<file path="config.mk">
export PLATFORM = ihp-sg13g2
export DESIGN_NAME = varredor_display
export DESIGN_NICKNAME = d
export VERILOG_FILES = /design/src/rtl/varredor_display.sv
export SDC_FILE = /design/constraint.sdc
export NUM_CORES = 1
export LEC_CHECK = 0
export ABC_AREA = 1
export BUFFER_PORTS_ARGS = -buffer_cell sg13g2_buf_2
export CAP_MARGIN = 20
export CORE_MARGIN = 18
export CORE_UTILIZATION = 50
export CTS_BUF_LIST = sg13g2_buf_8
export DETAILED_ROUTE_END_ITERATION = 16
export GPL_TIMING_DRIVEN = 0
export PLACE_DENSITY = 0.84
export SYNTH_ARGS = -nofsm -noshare
export SYNTH_HDL_FRONTEND = slang
export SYNTH_SLANG_ARGS = --single-unit
</file>
<file path="constraint.sdc">
create_clock -name clock_entrada -period 1.7 [get_ports clock_entrada]
set_clock_uncertainty 0.15 [all_clocks]
set_input_delay 0.085 -clock clock_entrada [delete_from_list [all_inputs] [get_ports clock_entrada]]
set_output_delay 0.085 -clock clock_entrada [all_outputs]
set_load 0.01 [all_outputs]
</file>
<file path="src/rtl/varredor_display.sv">
// rtl/varredor_display.sv - four-digit 7-segment scanner with slot FSM, anti-ghost blanking and per-frame snapshots
//
// Purpose:
//   Scans a 4-digit common-anode 7-segment display. Each frame is four slots
//   of SCAN_DIV cycles. Every slot opens with BLANK_CYCLES cycles of all-dark
//   output, which keeps the previous digit's pattern from bleeding into the
//   next digit. Slot 1 shows the action code, slots 2 and 3 stay dark, and
//   slot 4 shows the speed selection plus one, with the decimal point lit.
//   The action code and speed are captured once per frame, at frame start,
//   so a frame never shows a mix of old and new values.
//
//   Optional macro CHANGE_FLASH_EN: when defined, a change of the action code
//   between frames makes digit 1 blink for FLASH_FRAMES frames (dark on frames
//   where the flash counter is odd). When undefined, no flash logic exists.
//
// Ports:
//   clock_entrada       in   system clock
//   reset               in   synchronous, active-high
//   power               in   1 = scanning, 0 = display dark and scan parked
//   acoes[2:0]          in   action code 0..7
//   chave1, chave2      in   speed select bits 0 and 1
//   a..g                out  segment lines, active-low
//   p                   out  decimal point, active-low
//   d1..d4              out  digit enables, active-low
module varredor_display #(
  parameter int SCAN_DIV     = 2048,
  parameter int BLANK_CYCLES = 64,
  parameter int FLASH_FRAMES = 8
) (
  input  logic       clock_entrada,
  input  logic       reset,
  input  logic       power,
  input  logic [2:0] acoes,
  input  logic       chave1,
  input  logic       chave2,
  output logic       a,
  output logic       b,
  output logic       c,
  output logic       d,
  output logic       e,
  output logic       f,
  output logic       g,
  output logic       p,
  output logic       d1,
  output logic       d2,
  output logic       d3,
  output logic       d4
);

  localparam int CW = $clog2(SCAN_DIV);
  localparam logic [CW-1:0] CNT_LAST   = CW'(SCAN_DIV - 1);
  localparam logic [CW-1:0] BLANK_LAST = CW'(BLANK_CYCLES - 1);

  // Reject parameter sets where a slot could not hold both phases.
  if (SCAN_DIV < 4 || SCAN_DIV > 65535 || BLANK_CYCLES < 1 ||
      BLANK_CYCLES > SCAN_DIV - 2 || FLASH_FRAMES < 1) begin : g_bad_params
    $error("varredor_display: parameter out of legal range");
  end

  typedef enum logic [2:0] {
    S1_BLANK = 3'd0,
    S1_SHOW  = 3'd1,
    S2_BLANK = 3'd2,
    S2_SHOW  = 3'd3,
    S3_BLANK = 3'd4,
    S3_SHOW  = 3'd5,
    S4_BLANK = 3'd6,
    S4_SHOW  = 3'd7
  } state_t;

  state_t        state_q, state_d;
  logic [CW-1:0] cnt_q, cnt_d;

  logic [2:0]    act_q;
  logic [1:0]    spd_q;

  logic [6:0]    seg_q, seg_d;   // g f e d c b a
  logic          p_q, p_d;
  logic [3:0]    dig_q, dig_d;   // d4 d3 d2 d1

  logic          frame_start;
  logic          flash_dark;

  // Glyph table, bit order g f e d c b a, active-low.
  function automatic logic [6:0] glyph(input logic [2:0] v);
    case (v)
      3'd0:    return 7'b1000000;
      3'd1:    return 7'b1111001;
      3'd2:    return 7'b0100100;
      3'd3:    return 7'b0110000;
      3'd4:    return 7'b0011001;
      3'd5:    return 7'b0010010;
      3'd6:    return 7'b0000010;
      default: return 7'b1111000;
    endcase
  endfunction

  // While power is low the FSM is parked at slot 1 BLANK with counter 0, so
  // the first powered cycle is automatically a frame start.
  assign frame_start = power && (state_q == S1_BLANK) && (cnt_q == '0);

  // Next-state: BLANK ends after BLANK_CYCLES cycles, SHOW ends at the slot
  // boundary, where the counter also wraps back to zero.
  always_comb begin
    state_d = state_q;
    cnt_d   = cnt_q + 1'b1;
    case (state_q)
      S1_BLANK: if (cnt_q == BLANK_LAST) state_d = S1_SHOW;
      S1_SHOW:  if (cnt_q == CNT_LAST)   state_d = S2_BLANK;
      S2_BLANK: if (cnt_q == BLANK_LAST) state_d = S2_SHOW;
      S2_SHOW:  if (cnt_q == CNT_LAST)   state_d = S3_BLANK;
      S3_BLANK: if (cnt_q == BLANK_LAST) state_d = S3_SHOW;
      S3_SHOW:  if (cnt_q == CNT_LAST)   state_d = S4_BLANK;
      S4_BLANK: if (cnt_q == BLANK_LAST) state_d = S4_SHOW;
      S4_SHOW:  if (cnt_q == CNT_LAST)   state_d = S1_BLANK;
      default:                           state_d = S1_BLANK;
    endcase
    if (cnt_q == CNT_LAST) begin
      cnt_d = '0;
    end
    if (!power) begin
      state_d = S1_BLANK;
      cnt_d   = '0;
    end
  end

  // Pin decode from the current state; registered below for clean pins.
  always_comb begin
    seg_d = 7'h7F;
    p_d   = 1'b1;
    dig_d = 4'hF;
    case (state_q)
      S1_SHOW: begin
        seg_d = glyph(act_q);
        dig_d = flash_dark ? 4'b1111 : 4'b1110;
      end
      S4_SHOW: begin
        seg_d = glyph({1'b0, spd_q} + 3'd1);
        p_d   = 1'b0;
        dig_d = 4'b0111;
      end
      default: begin
        seg_d = 7'h7F;
      end
    endcase
    if (!power) begin
      seg_d = 7'h7F;
      p_d   = 1'b1;
      dig_d = 4'hF;
    end
  end

  always_ff @(posedge clock_entrada) begin
    if (reset) begin
      state_q <= S1_BLANK;
      cnt_q   <= '0;
      act_q   <= '0;
      spd_q   <= '0;
      seg_q   <= 7'h7F;
      p_q     <= 1'b1;
      dig_q   <= 4'hF;
    end else begin
      state_q <= state_d;
      cnt_q   <= cnt_d;
      seg_q   <= seg_d;
      p_q     <= p_d;
      dig_q   <= dig_d;
      if (frame_start) begin
        act_q <= acoes;
        spd_q <= {chave2, chave1};
      end
    end
  end

`ifdef CHANGE_FLASH_EN
  localparam int FW = $clog2(FLASH_FRAMES + 1);

  logic [FW-1:0] flash_q;

  // Compared against the snapshot before it is overwritten at frame start.
  always_ff @(posedge clock_entrada) begin
    if (reset || !power) begin
      flash_q <= '0;
    end else if (frame_start) begin
      if (acoes != act_q) begin
        flash_q <= FW'(FLASH_FRAMES);
      end else if (flash_q != '0) begin
        flash_q <= flash_q - 1'b1;
      end
    end
  end

  // An odd count is necessarily nonzero.
  assign flash_dark = flash_q[0];
`else
  assign flash_dark = 1'b0;
`endif

  assign {g, f, e, d, c, b, a} = seg_q;
  assign p                     = p_q;
  assign {d4, d3, d2, d1}      = dig_q;

endmodule

</file>
Word-level counts from Yosys, hierarchy flattened:

Cells that the tools add are included.
Widths: inputs -> output; s select.

* register bits: 31
* latch bits: 0
* bits in writable memories: 0
* bits in read-only memories: 0
* output and inout port bits: 12
* logic and storage cells: 62
* memories kept: 0

* add/subtract/negate cells: 2
* $mul: 0
* div/mod/pow operators: 0
* order comparisons: 0
* equal/unequal tests: 29
* shift-type cells: 0
* mux-type cells: 14
* bitwise gates (word level): 1
* reduce and logical (&&, ||, !) cells: 9

Operators with widths (count)
* $pmux 7 s7: 2
* $eq 3x3->1 const B: 10
* $mux 3: 8
* $pmux 3 s8: 1
* $eq 3x2->1 const B: 6
* $ne 2x2->1 const B: 7
* $pmux 7 s2: 1
* $add 11x1->11 const B: 1
* $eq 11x11->1 const B: 1
* $eq 11x6->1 const B: 1
* $logic_not 11->1: 1
* $eq 3x1->1 const B: 3
* $logic_not 3->1: 3
* $pmux 4 s2: 1
* $reduce_and 8->1: 1
* $add 2x1->3 const B: 1
* $reduce_or 3->1: 1
* $logic_and 1x1->1: 2
* $ne 2x1->1 const B: 1
* $reduce_or 2->1: 1
* $mux 1: 1
* $not 1->1: 1

Longest topological paths before layout:

Gate-level depths: netlist of the first run.

* word-level depth: 4
* gate-level depth with buffers: 8
* mapped depth without buffers: 8

Worst setup path before layout of the first run:

Ideal clock, no wire load.

* path kind: register to register
* start: register cnt_q[0]
* end: register state_q[1]
* arrival: 1.028 ns
* required time: 1.424 ns
* setup slack: 0.395 ns
* stages on the path, launching flop included: 8
* path buffers: 0
* path through: dfrbpq_1 nand2_2 nor3_2 nand4_1 nor3_2 nand4_1 and2_1 nor3_2

* word-level cells in the longest chain between the ends: 3

Ends and longest elaborated chain
* from (decl): RTL line 72 `logic [CW-1:0] cnt_q, cnt_d;`
* from (signal assigned): RTL line 164 `cnt_q <= cnt_d;`
* $eq 11x11->1 or $eq 11x6->1 (tied branches)
* $ne 2x2->1 (no line) or $ne 2x1->1 (tied branches)
* $reduce_and 8->1 (no line) *
* to (signal assigned): RTL line 163 `state_q <= state_d;`
* to (decl): RTL line 71 `state_t state_q, state_d;`

Every way passes the cells marked *; elsewhere a longest branch is shown, timed or not.
A chain may end at the register's enable or synchronous reset.

Worst setup path in the final report of the first run:

* start: register cnt_q[0]
* end: register state_q[0]

Same word-level chain as after synthesis.

==> results of run 1 <==
what timing repair did:
action / 4_1_cts / 5_1_grt
hold buffers: 5 / 0
setup buffers: 0 / 1
setup endpoints to repair: 0 / 8
gates resized for setup: 0 / 1
hold endpoints to repair: 5 / 0
final timing paths:
check                      start                 endpoint  cells past startpoint
max          cnt_q[0]$_SDFF_PP0_  state_q[0]$_SDFFE_PP0P_                     10
min                        power  state_q[1]$_SDFFE_PP0P_                      3
max reg2reg  cnt_q[0]$_SDFF_PP0_  state_q[0]$_SDFFE_PP0P_                     10
min reg2reg  cnt_q[0]$_SDFF_PP0_      cnt_q[0]$_SDFF_PP0_                      1
cell type report:
type / instances / area share, %
clock inverters: 3 / 0.5169
inverters: 28 / 4.940
clock buffers: 9 / 6.720
repair buffers: 25 / 8.271
multi-input cells: 93 / 26.48
tie cells: 31 / 7.122
plain buffers: 4 / 0.9765
flip-flops and latches: 29 / 44.97
per-layer routing:
| layer | part of all wire, % | global-route usage [%] | up-vias |
|---|---|---|---|
| Metal5 | 0 | 0 | - |
| Metal4 | 1.5 | 0 | 0 |
| Metal1 | - | - | 628 |
| Metal2 | 56 | 13.95 | 472 |
| Metal3 | 42 | 8.144 | 19 |
registers in the layout, indices dropped and copies added, names as in the netlist:
name / cells
spd_q: 2
act_q: 3
cnt_q: 11
dig_q: 2
p: 1
seg_q: 7
state_q: 3
cells by family after synthesis:
logic type                count (synthesis)
xor gates and xnor gates                  1
DFF                                      29
AOI/OAI and AO/OA                        22
other                                     1
and+or+nand+nor                          70
buffers and inverters                    32
power by group:
| part | total (mW) | internal [mW] | switching [mW] |
|---|---|---|---|
| clock | 0.583 | 0.392 | 0.191 |
| sequential | 0.912 | 0.904 | 0.00763 |
| combinational | 0.0516 | 0.0203 | 0.0313 |
Yosys cell counts, drive strengths merged:
| library cell | number | area share (%) |
|---|---|---|
| and2 | 1 | 0.37 |
| a21oi | 11 | 4.1 |
| buf | 4 | 1.3 |
| nand3 | 7 | 2.6 |
| nand3b | 1 | 0.52 |
| nand2 | 17 | 5.3 |
| and3 | 1 | 0.52 |
| inv | 28 | 6.4 |
| o21ai | 11 | 4.1 |
| nand4 | 7 | 3.1 |
| nor4 | 1 | 0.44 |
| tiehi | 1 | 0.30 |
| dfrbpq | 29 | 58 |
| nor2b | 3 | 1.1 |
| nor2 | 18 | 5.3 |
| xnor2 | 1 | 0.59 |
| nor3 | 14 | 6.1 |
stage by stage:
stage / total power [mW] / setup slack, ns / area (sq um) / instances
floorplan: 0.9461 / 0.3955 / 2669 / 185
global placement: 0.9577 / 0.2531 / 2823 / 202
detailed placement: 0.9607 / 0.07630 / 2838 / 204
CTS: 1.560 / 0.07161 / 3148 / 221
global route: 1.605 / 0.04185 / 3159 / 222
finish: 1.546 / 0.1701 / 3159 / 222
tightest hold or removal path, cell delays in order:
cell	delay, ns
buf_2	0.06
nand2_1	0.10
nor3_2	0.06
==> impl_metrics.toml, run 1 <==
[floorplan]
die_area_sq_um = 11240
die_x_um = 106.0
num_io_pins = 20
initial_core_util_pct = 51.76
taps = 0
rows = 18
die_h_um = 106.0
coreArea_sq_um = 4736

[worst_setup_path]
slowest_stage = "dfrbpq_1"
cp.arrival_ns = 1.42
cp_max_fo = 8
cp_cell_sequence = "nand2_2 -> nor3_2 -> nand4_1 -> buf_2 -> nor3_2 -> nand2_2 -> o21ai_1 -> buf_2 -> buf_2 -> o21ai_1"
crit_top_cell = "buf_2"
crit_family = "simple AND/OR/NAND/NOR gates"
crit_type = "flop to flop"
rrSetupSlack_ns = 0.17
cp-start-kind = "flop"
slowest_delay_ns = 0.20
end_kind = "flop"
cp.required_ns = 1.59
crit_buf_inv = 3

[global_route]
grt_max_degree = 9
grt_pass1_vias = 1139
antenna_found_initial = 0
overflow = 0
grt_use_total_pct = 5.341
grt_pass1_wl_mm = 6.314

[synth]
synth_compound_area_share_pct = 8.142
synth_comb_area_leader = "simple AND/OR/NAND/NOR gates"
synthSimpleGateAreaFrac_pct = 25.39
yosysWarnings = 1
ys_ff_latch = 29
synthesis.area_sq_um = 2451
netlist_instances = 155
synth_mux_area_share_pct = 0
postSynthAreaPerCell_sq_um = 15.81
synth_xor_area_share_pct = 0.5922
seq_area_frac_synth_pct = 57.96
synth.distinct_cells = 21

[cells_and_area]
multi_input_area_sq_um = 836.4
drive_gt1_share_pct = 16.22
final_common_cell = "tiehi"
fill_cells = 235
final_cell_mix = "31 x tiehi, 29 x inv_1, 29 x dfrbpq_1, 20 x buf_2, 18 x nor2_1"
fin_nets = 229
synthToLayoutAreaGrowth_pct = 28.87
regArea_sq_um = 1421
n_antenna_cell = 0
post-route-util_pct = 66.71

[route]
firstDrtPassIters = 4
via_per_inst = 5.041
wire_per_inst_um = 16.65
post-route-drc-count = 0
vias = 1119
wirelength_mm = 3.697
dr.first_iter.drc_count = 73
wl_metal4_um = 57
wl_metal3_mm = 1.563
ant_nets = 0
metal2_length_mm = 2.076

[timing]
drv_fanout = 0
fmax_mhz = 653.7
max_slew.worst_pin.slew_ns = 0.2990
final_max_slew_viol_count = 0
grt_setup_unrepaired = "no"
final-setup-viol-count = 0
holdWs_ns = 0.02655
max_slew_margin_pct = 88.07
fin_tns_setup_ns = 0
final_hold_viol_count = 0
min_period_over_period_pct = 89.99
fin_crit_ns = 1.530

[clocking]
clk_pin_slew_ns = 0.02
htree_levels = 3
clockBufferDepth = 2
cts_tree = "built"
cts_root_buffer = "buf_8"
cts_buffers = 9
clkLatencyLatePin_ns = 0.16
cts_sinks = 29

[hold_path]
hold_path.class = "input port to flop"

[flow_run]
max-cap-violations = 0

[power_and_ir_drop]
leakage_nw = 116.7
peakVddDrop_mv = 20.57
p_per_area_nw_per_um2 = 489.6

[outcome]
status = "complete, no violations"

[place]
gp_congestion = 0.4719
dp_hpwl_mm = 2.806
io_buffers = 17
Power figures use the tool's default switching activity.
==> run 2, diff against run 1 <==
--- a/config.mk
+++ b/config.mk
@@ -8,12 +8,14 @@
 export ABC_AREA = 1
 export BUFFER_PORTS_ARGS = -buffer_cell sg13g2_buf_2
 export CAP_MARGIN = 20
+export CELL_PAD_IN_SITES_DETAIL_PLACEMENT = 2
+export CELL_PAD_IN_SITES_GLOBAL_PLACEMENT = 2
 export CORE_MARGIN = 18
-export CORE_UTILIZATION = 50
+export CORE_UTILIZATION = 38
 export CTS_BUF_LIST = sg13g2_buf_8
 export DETAILED_ROUTE_END_ITERATION = 16
 export GPL_TIMING_DRIVEN = 0
-export PLACE_DENSITY = 0.84
+export PLACE_DENSITY = 0.93
 export SYNTH_ARGS = -nofsm -noshare
 export SYNTH_HDL_FRONTEND = slang
 export SYNTH_SLANG_ARGS = --single-unit
==> run 2 against run 1 <==
  * First-iteration DRC count is 89% higher
  * Global-route usage rose by 1.3 points
  * Clock-buffer cell count stayed put
  * Sequential power hardly changed
  * Non-clock buffer count up 7
  * Critical path type unchanged
  * Largest cell class unchanged
==> impl_metrics.toml, run 2 (synthesis gave the netlist of run 1 again) <==
[clocking]
cts_sinks = 29
clkLatencyLatePin_ns = 0.17
cts_root_buffer = "buf_8"
cts_buffers = 9
clockBufferDepth = 2
cts_tree = "built"
htree_levels = 3
clk_pin_slew_ns = 0.03

[flow_run]
max-cap-violations = 0

[floorplan]
coreArea_sq_um = 6325
rows = 21
die_x_um = 116.3
initial_core_util_pct = 38.76
die_h_um = 116.3
num_io_pins = 20
die_area_sq_um = 13530
taps = 0

[route]
post-route-drc-count = 0
firstDrtPassIters = 4
via_per_inst = 5.900
vias = 1351
wirelength_mm = 6.458
ant_nets = 0
wire_per_inst_um = 28.20
dr.first_iter.drc_count = 138

[worst_setup_path]
cp.arrival_ns = 1.51
cp.required_ns = 1.59
crit_type = "flop to flop"
end_kind = "flop"
cp_max_fo = 4
cp-start-kind = "flop"

[cells_and_area]
final_cell_mix = "31 x tiehi, 29 x inv_1, 28 x dfrbpq_1, 18 x buf_2, 18 x nor2_1"
fin_nets = 236
n_antenna_cell = 0
layout.cells.non_filler = 229
stdcell_area_sq_um = 3237
synthToLayoutAreaGrowth_pct = 32.05
regMostFlops = "cnt_q"
largest_reg_flops = 11
reg_top3 = "cnt_q x11, seg_q x7"
drive_gt1_share_pct = 17.47
final_common_cell = "tiehi"

[timing]
max_slew.worst_pin.slew_ns = 0.2974
fmax_mhz = 617.5
final_max_slew_viol_count = 0
drv_fanout = 0
final-setup-viol-count = 0
fin_crit_ns = 1.619
max_slew_margin_pct = 88.14
min_period_over_period_pct = 95.26
final_hold_viol_count = 0

[place]
dp_hpwl_mm = 3.719
place_area_sq_um = 2838
dpl.cell_count = 204
io_buffers = 17
gp_congestion = 0.4782

[global_route]
grt_pass1_wl_mm = 9.583
grt.metal2_usage_pct = 18.76
grt_max_degree = 9
use_metal3_pct = 8.557
overflow = 0
grt_pass1_vias = 1320
grtUsagemetal4_pct = 0.8036
grt_use_total_pct = 6.656
grt.busiest_layer = "Metal2"
antenna_found_initial = 0

[power_and_ir_drop]
leakage_nw = 206.4
power.total_mw = 1.585
peakVddDrop_mv = 3.941
p_per_area_nw_per_um2 = 489.7

[hold_path]
hold_path.class = "input port to flop"

[outcome]
status = "complete, no violations"
-- run 2: cell types whose count changed in the layout (fill, tap and decap cells not counted), moves of 2 or more --
cell	previous run	this run
nand2_1	15	13
buf_2	20	18
nand2_2	2	4
buf_1	4	11
buf_4	0	2
-- run 2: final timing paths --
kind,to,start,slack (ns),cells past startpoint
min,act_q[0]$_SDFFE_PP0P_,reset,0.04,4
max reg2reg,state_q[2]$_SDFFE_PP0P_,cnt_q[1]$_SDFF_PP0_,0.08,10
min reg2reg,cnt_q[0]$_SDFF_PP0_,cnt_q[0]$_SDFF_PP0_,0.12,1
max,state_q[2]$_SDFFE_PP0P_,cnt_q[1]$_SDFF_PP0_,0.08,10
-- run 2: final cells by class --
cell class                      count  area [sq um]
Clock inverter                      3         16.33
Buffer                              4         30.84
Fill cell                         405          3088
Sequential cell                    29          1422
Inverter                           28         156.0
Timing Repair Buffer               32         323.0
Multi-Input combinational cell     93         851.0
Tie cell                           31         225.0
Clock buffer                        9         212.3
-- run 2: repair_timing --
| item | CTS | global route |
|---|---|---|
| endpoints found under the hold margin | 5 | 0 |
| resized for setup | 1 | 5 |
| setup buffers | 1 | 7 |
| hold buffers | 5 | 0 |
| endpoints found under the setup margin | 8 | 12 |
| pin swaps | 1 | 4 |
-- run 2: where the power goes --
group          switching, mW  internal, mW
clock                  0.217         0.393
sequential           0.00918         0.904
combinational         0.0403        0.0213
total                  0.267          1.32
-- run 2: worst max-delay path: stages, from the launching register on --
cell,delay (ns)
dfrbpq_1,0.19
nand2_2,0.08
nor3_2,0.16
nand4_1,0.20
nor3_2,0.17
buf_1,0.12
nand4_1,0.13
buf_4,0.12
nand3_1,0.04
nand2_1,0.07
nor2b_1,0.08
-- run 2: through the flow --
step	setup slack (ns)	util, %	hold WS, ns	setup TNS, ns
2_1_floorplan	0.3955	-	0.03394	0
3_3_place_gp	0.2250	44.64	0.1021	0
3_5_place_dp	-0.02277	44.87	0.1071	-0.03504
4_1_cts	0.06146	49.91	0.02485	0
5_1_grt	-0.04185	51.18	0.06075	-0.04185
6_report	0.08053	51.18	0.04131	0
-- run 2: layer usage --
metal | wire length [um] | up-vias
Metal1 | - | 645
Metal3 | 2353 | 57
Metal5 | 0 | -
Metal4 | 367 | 0
Metal2 | 3737 | 649
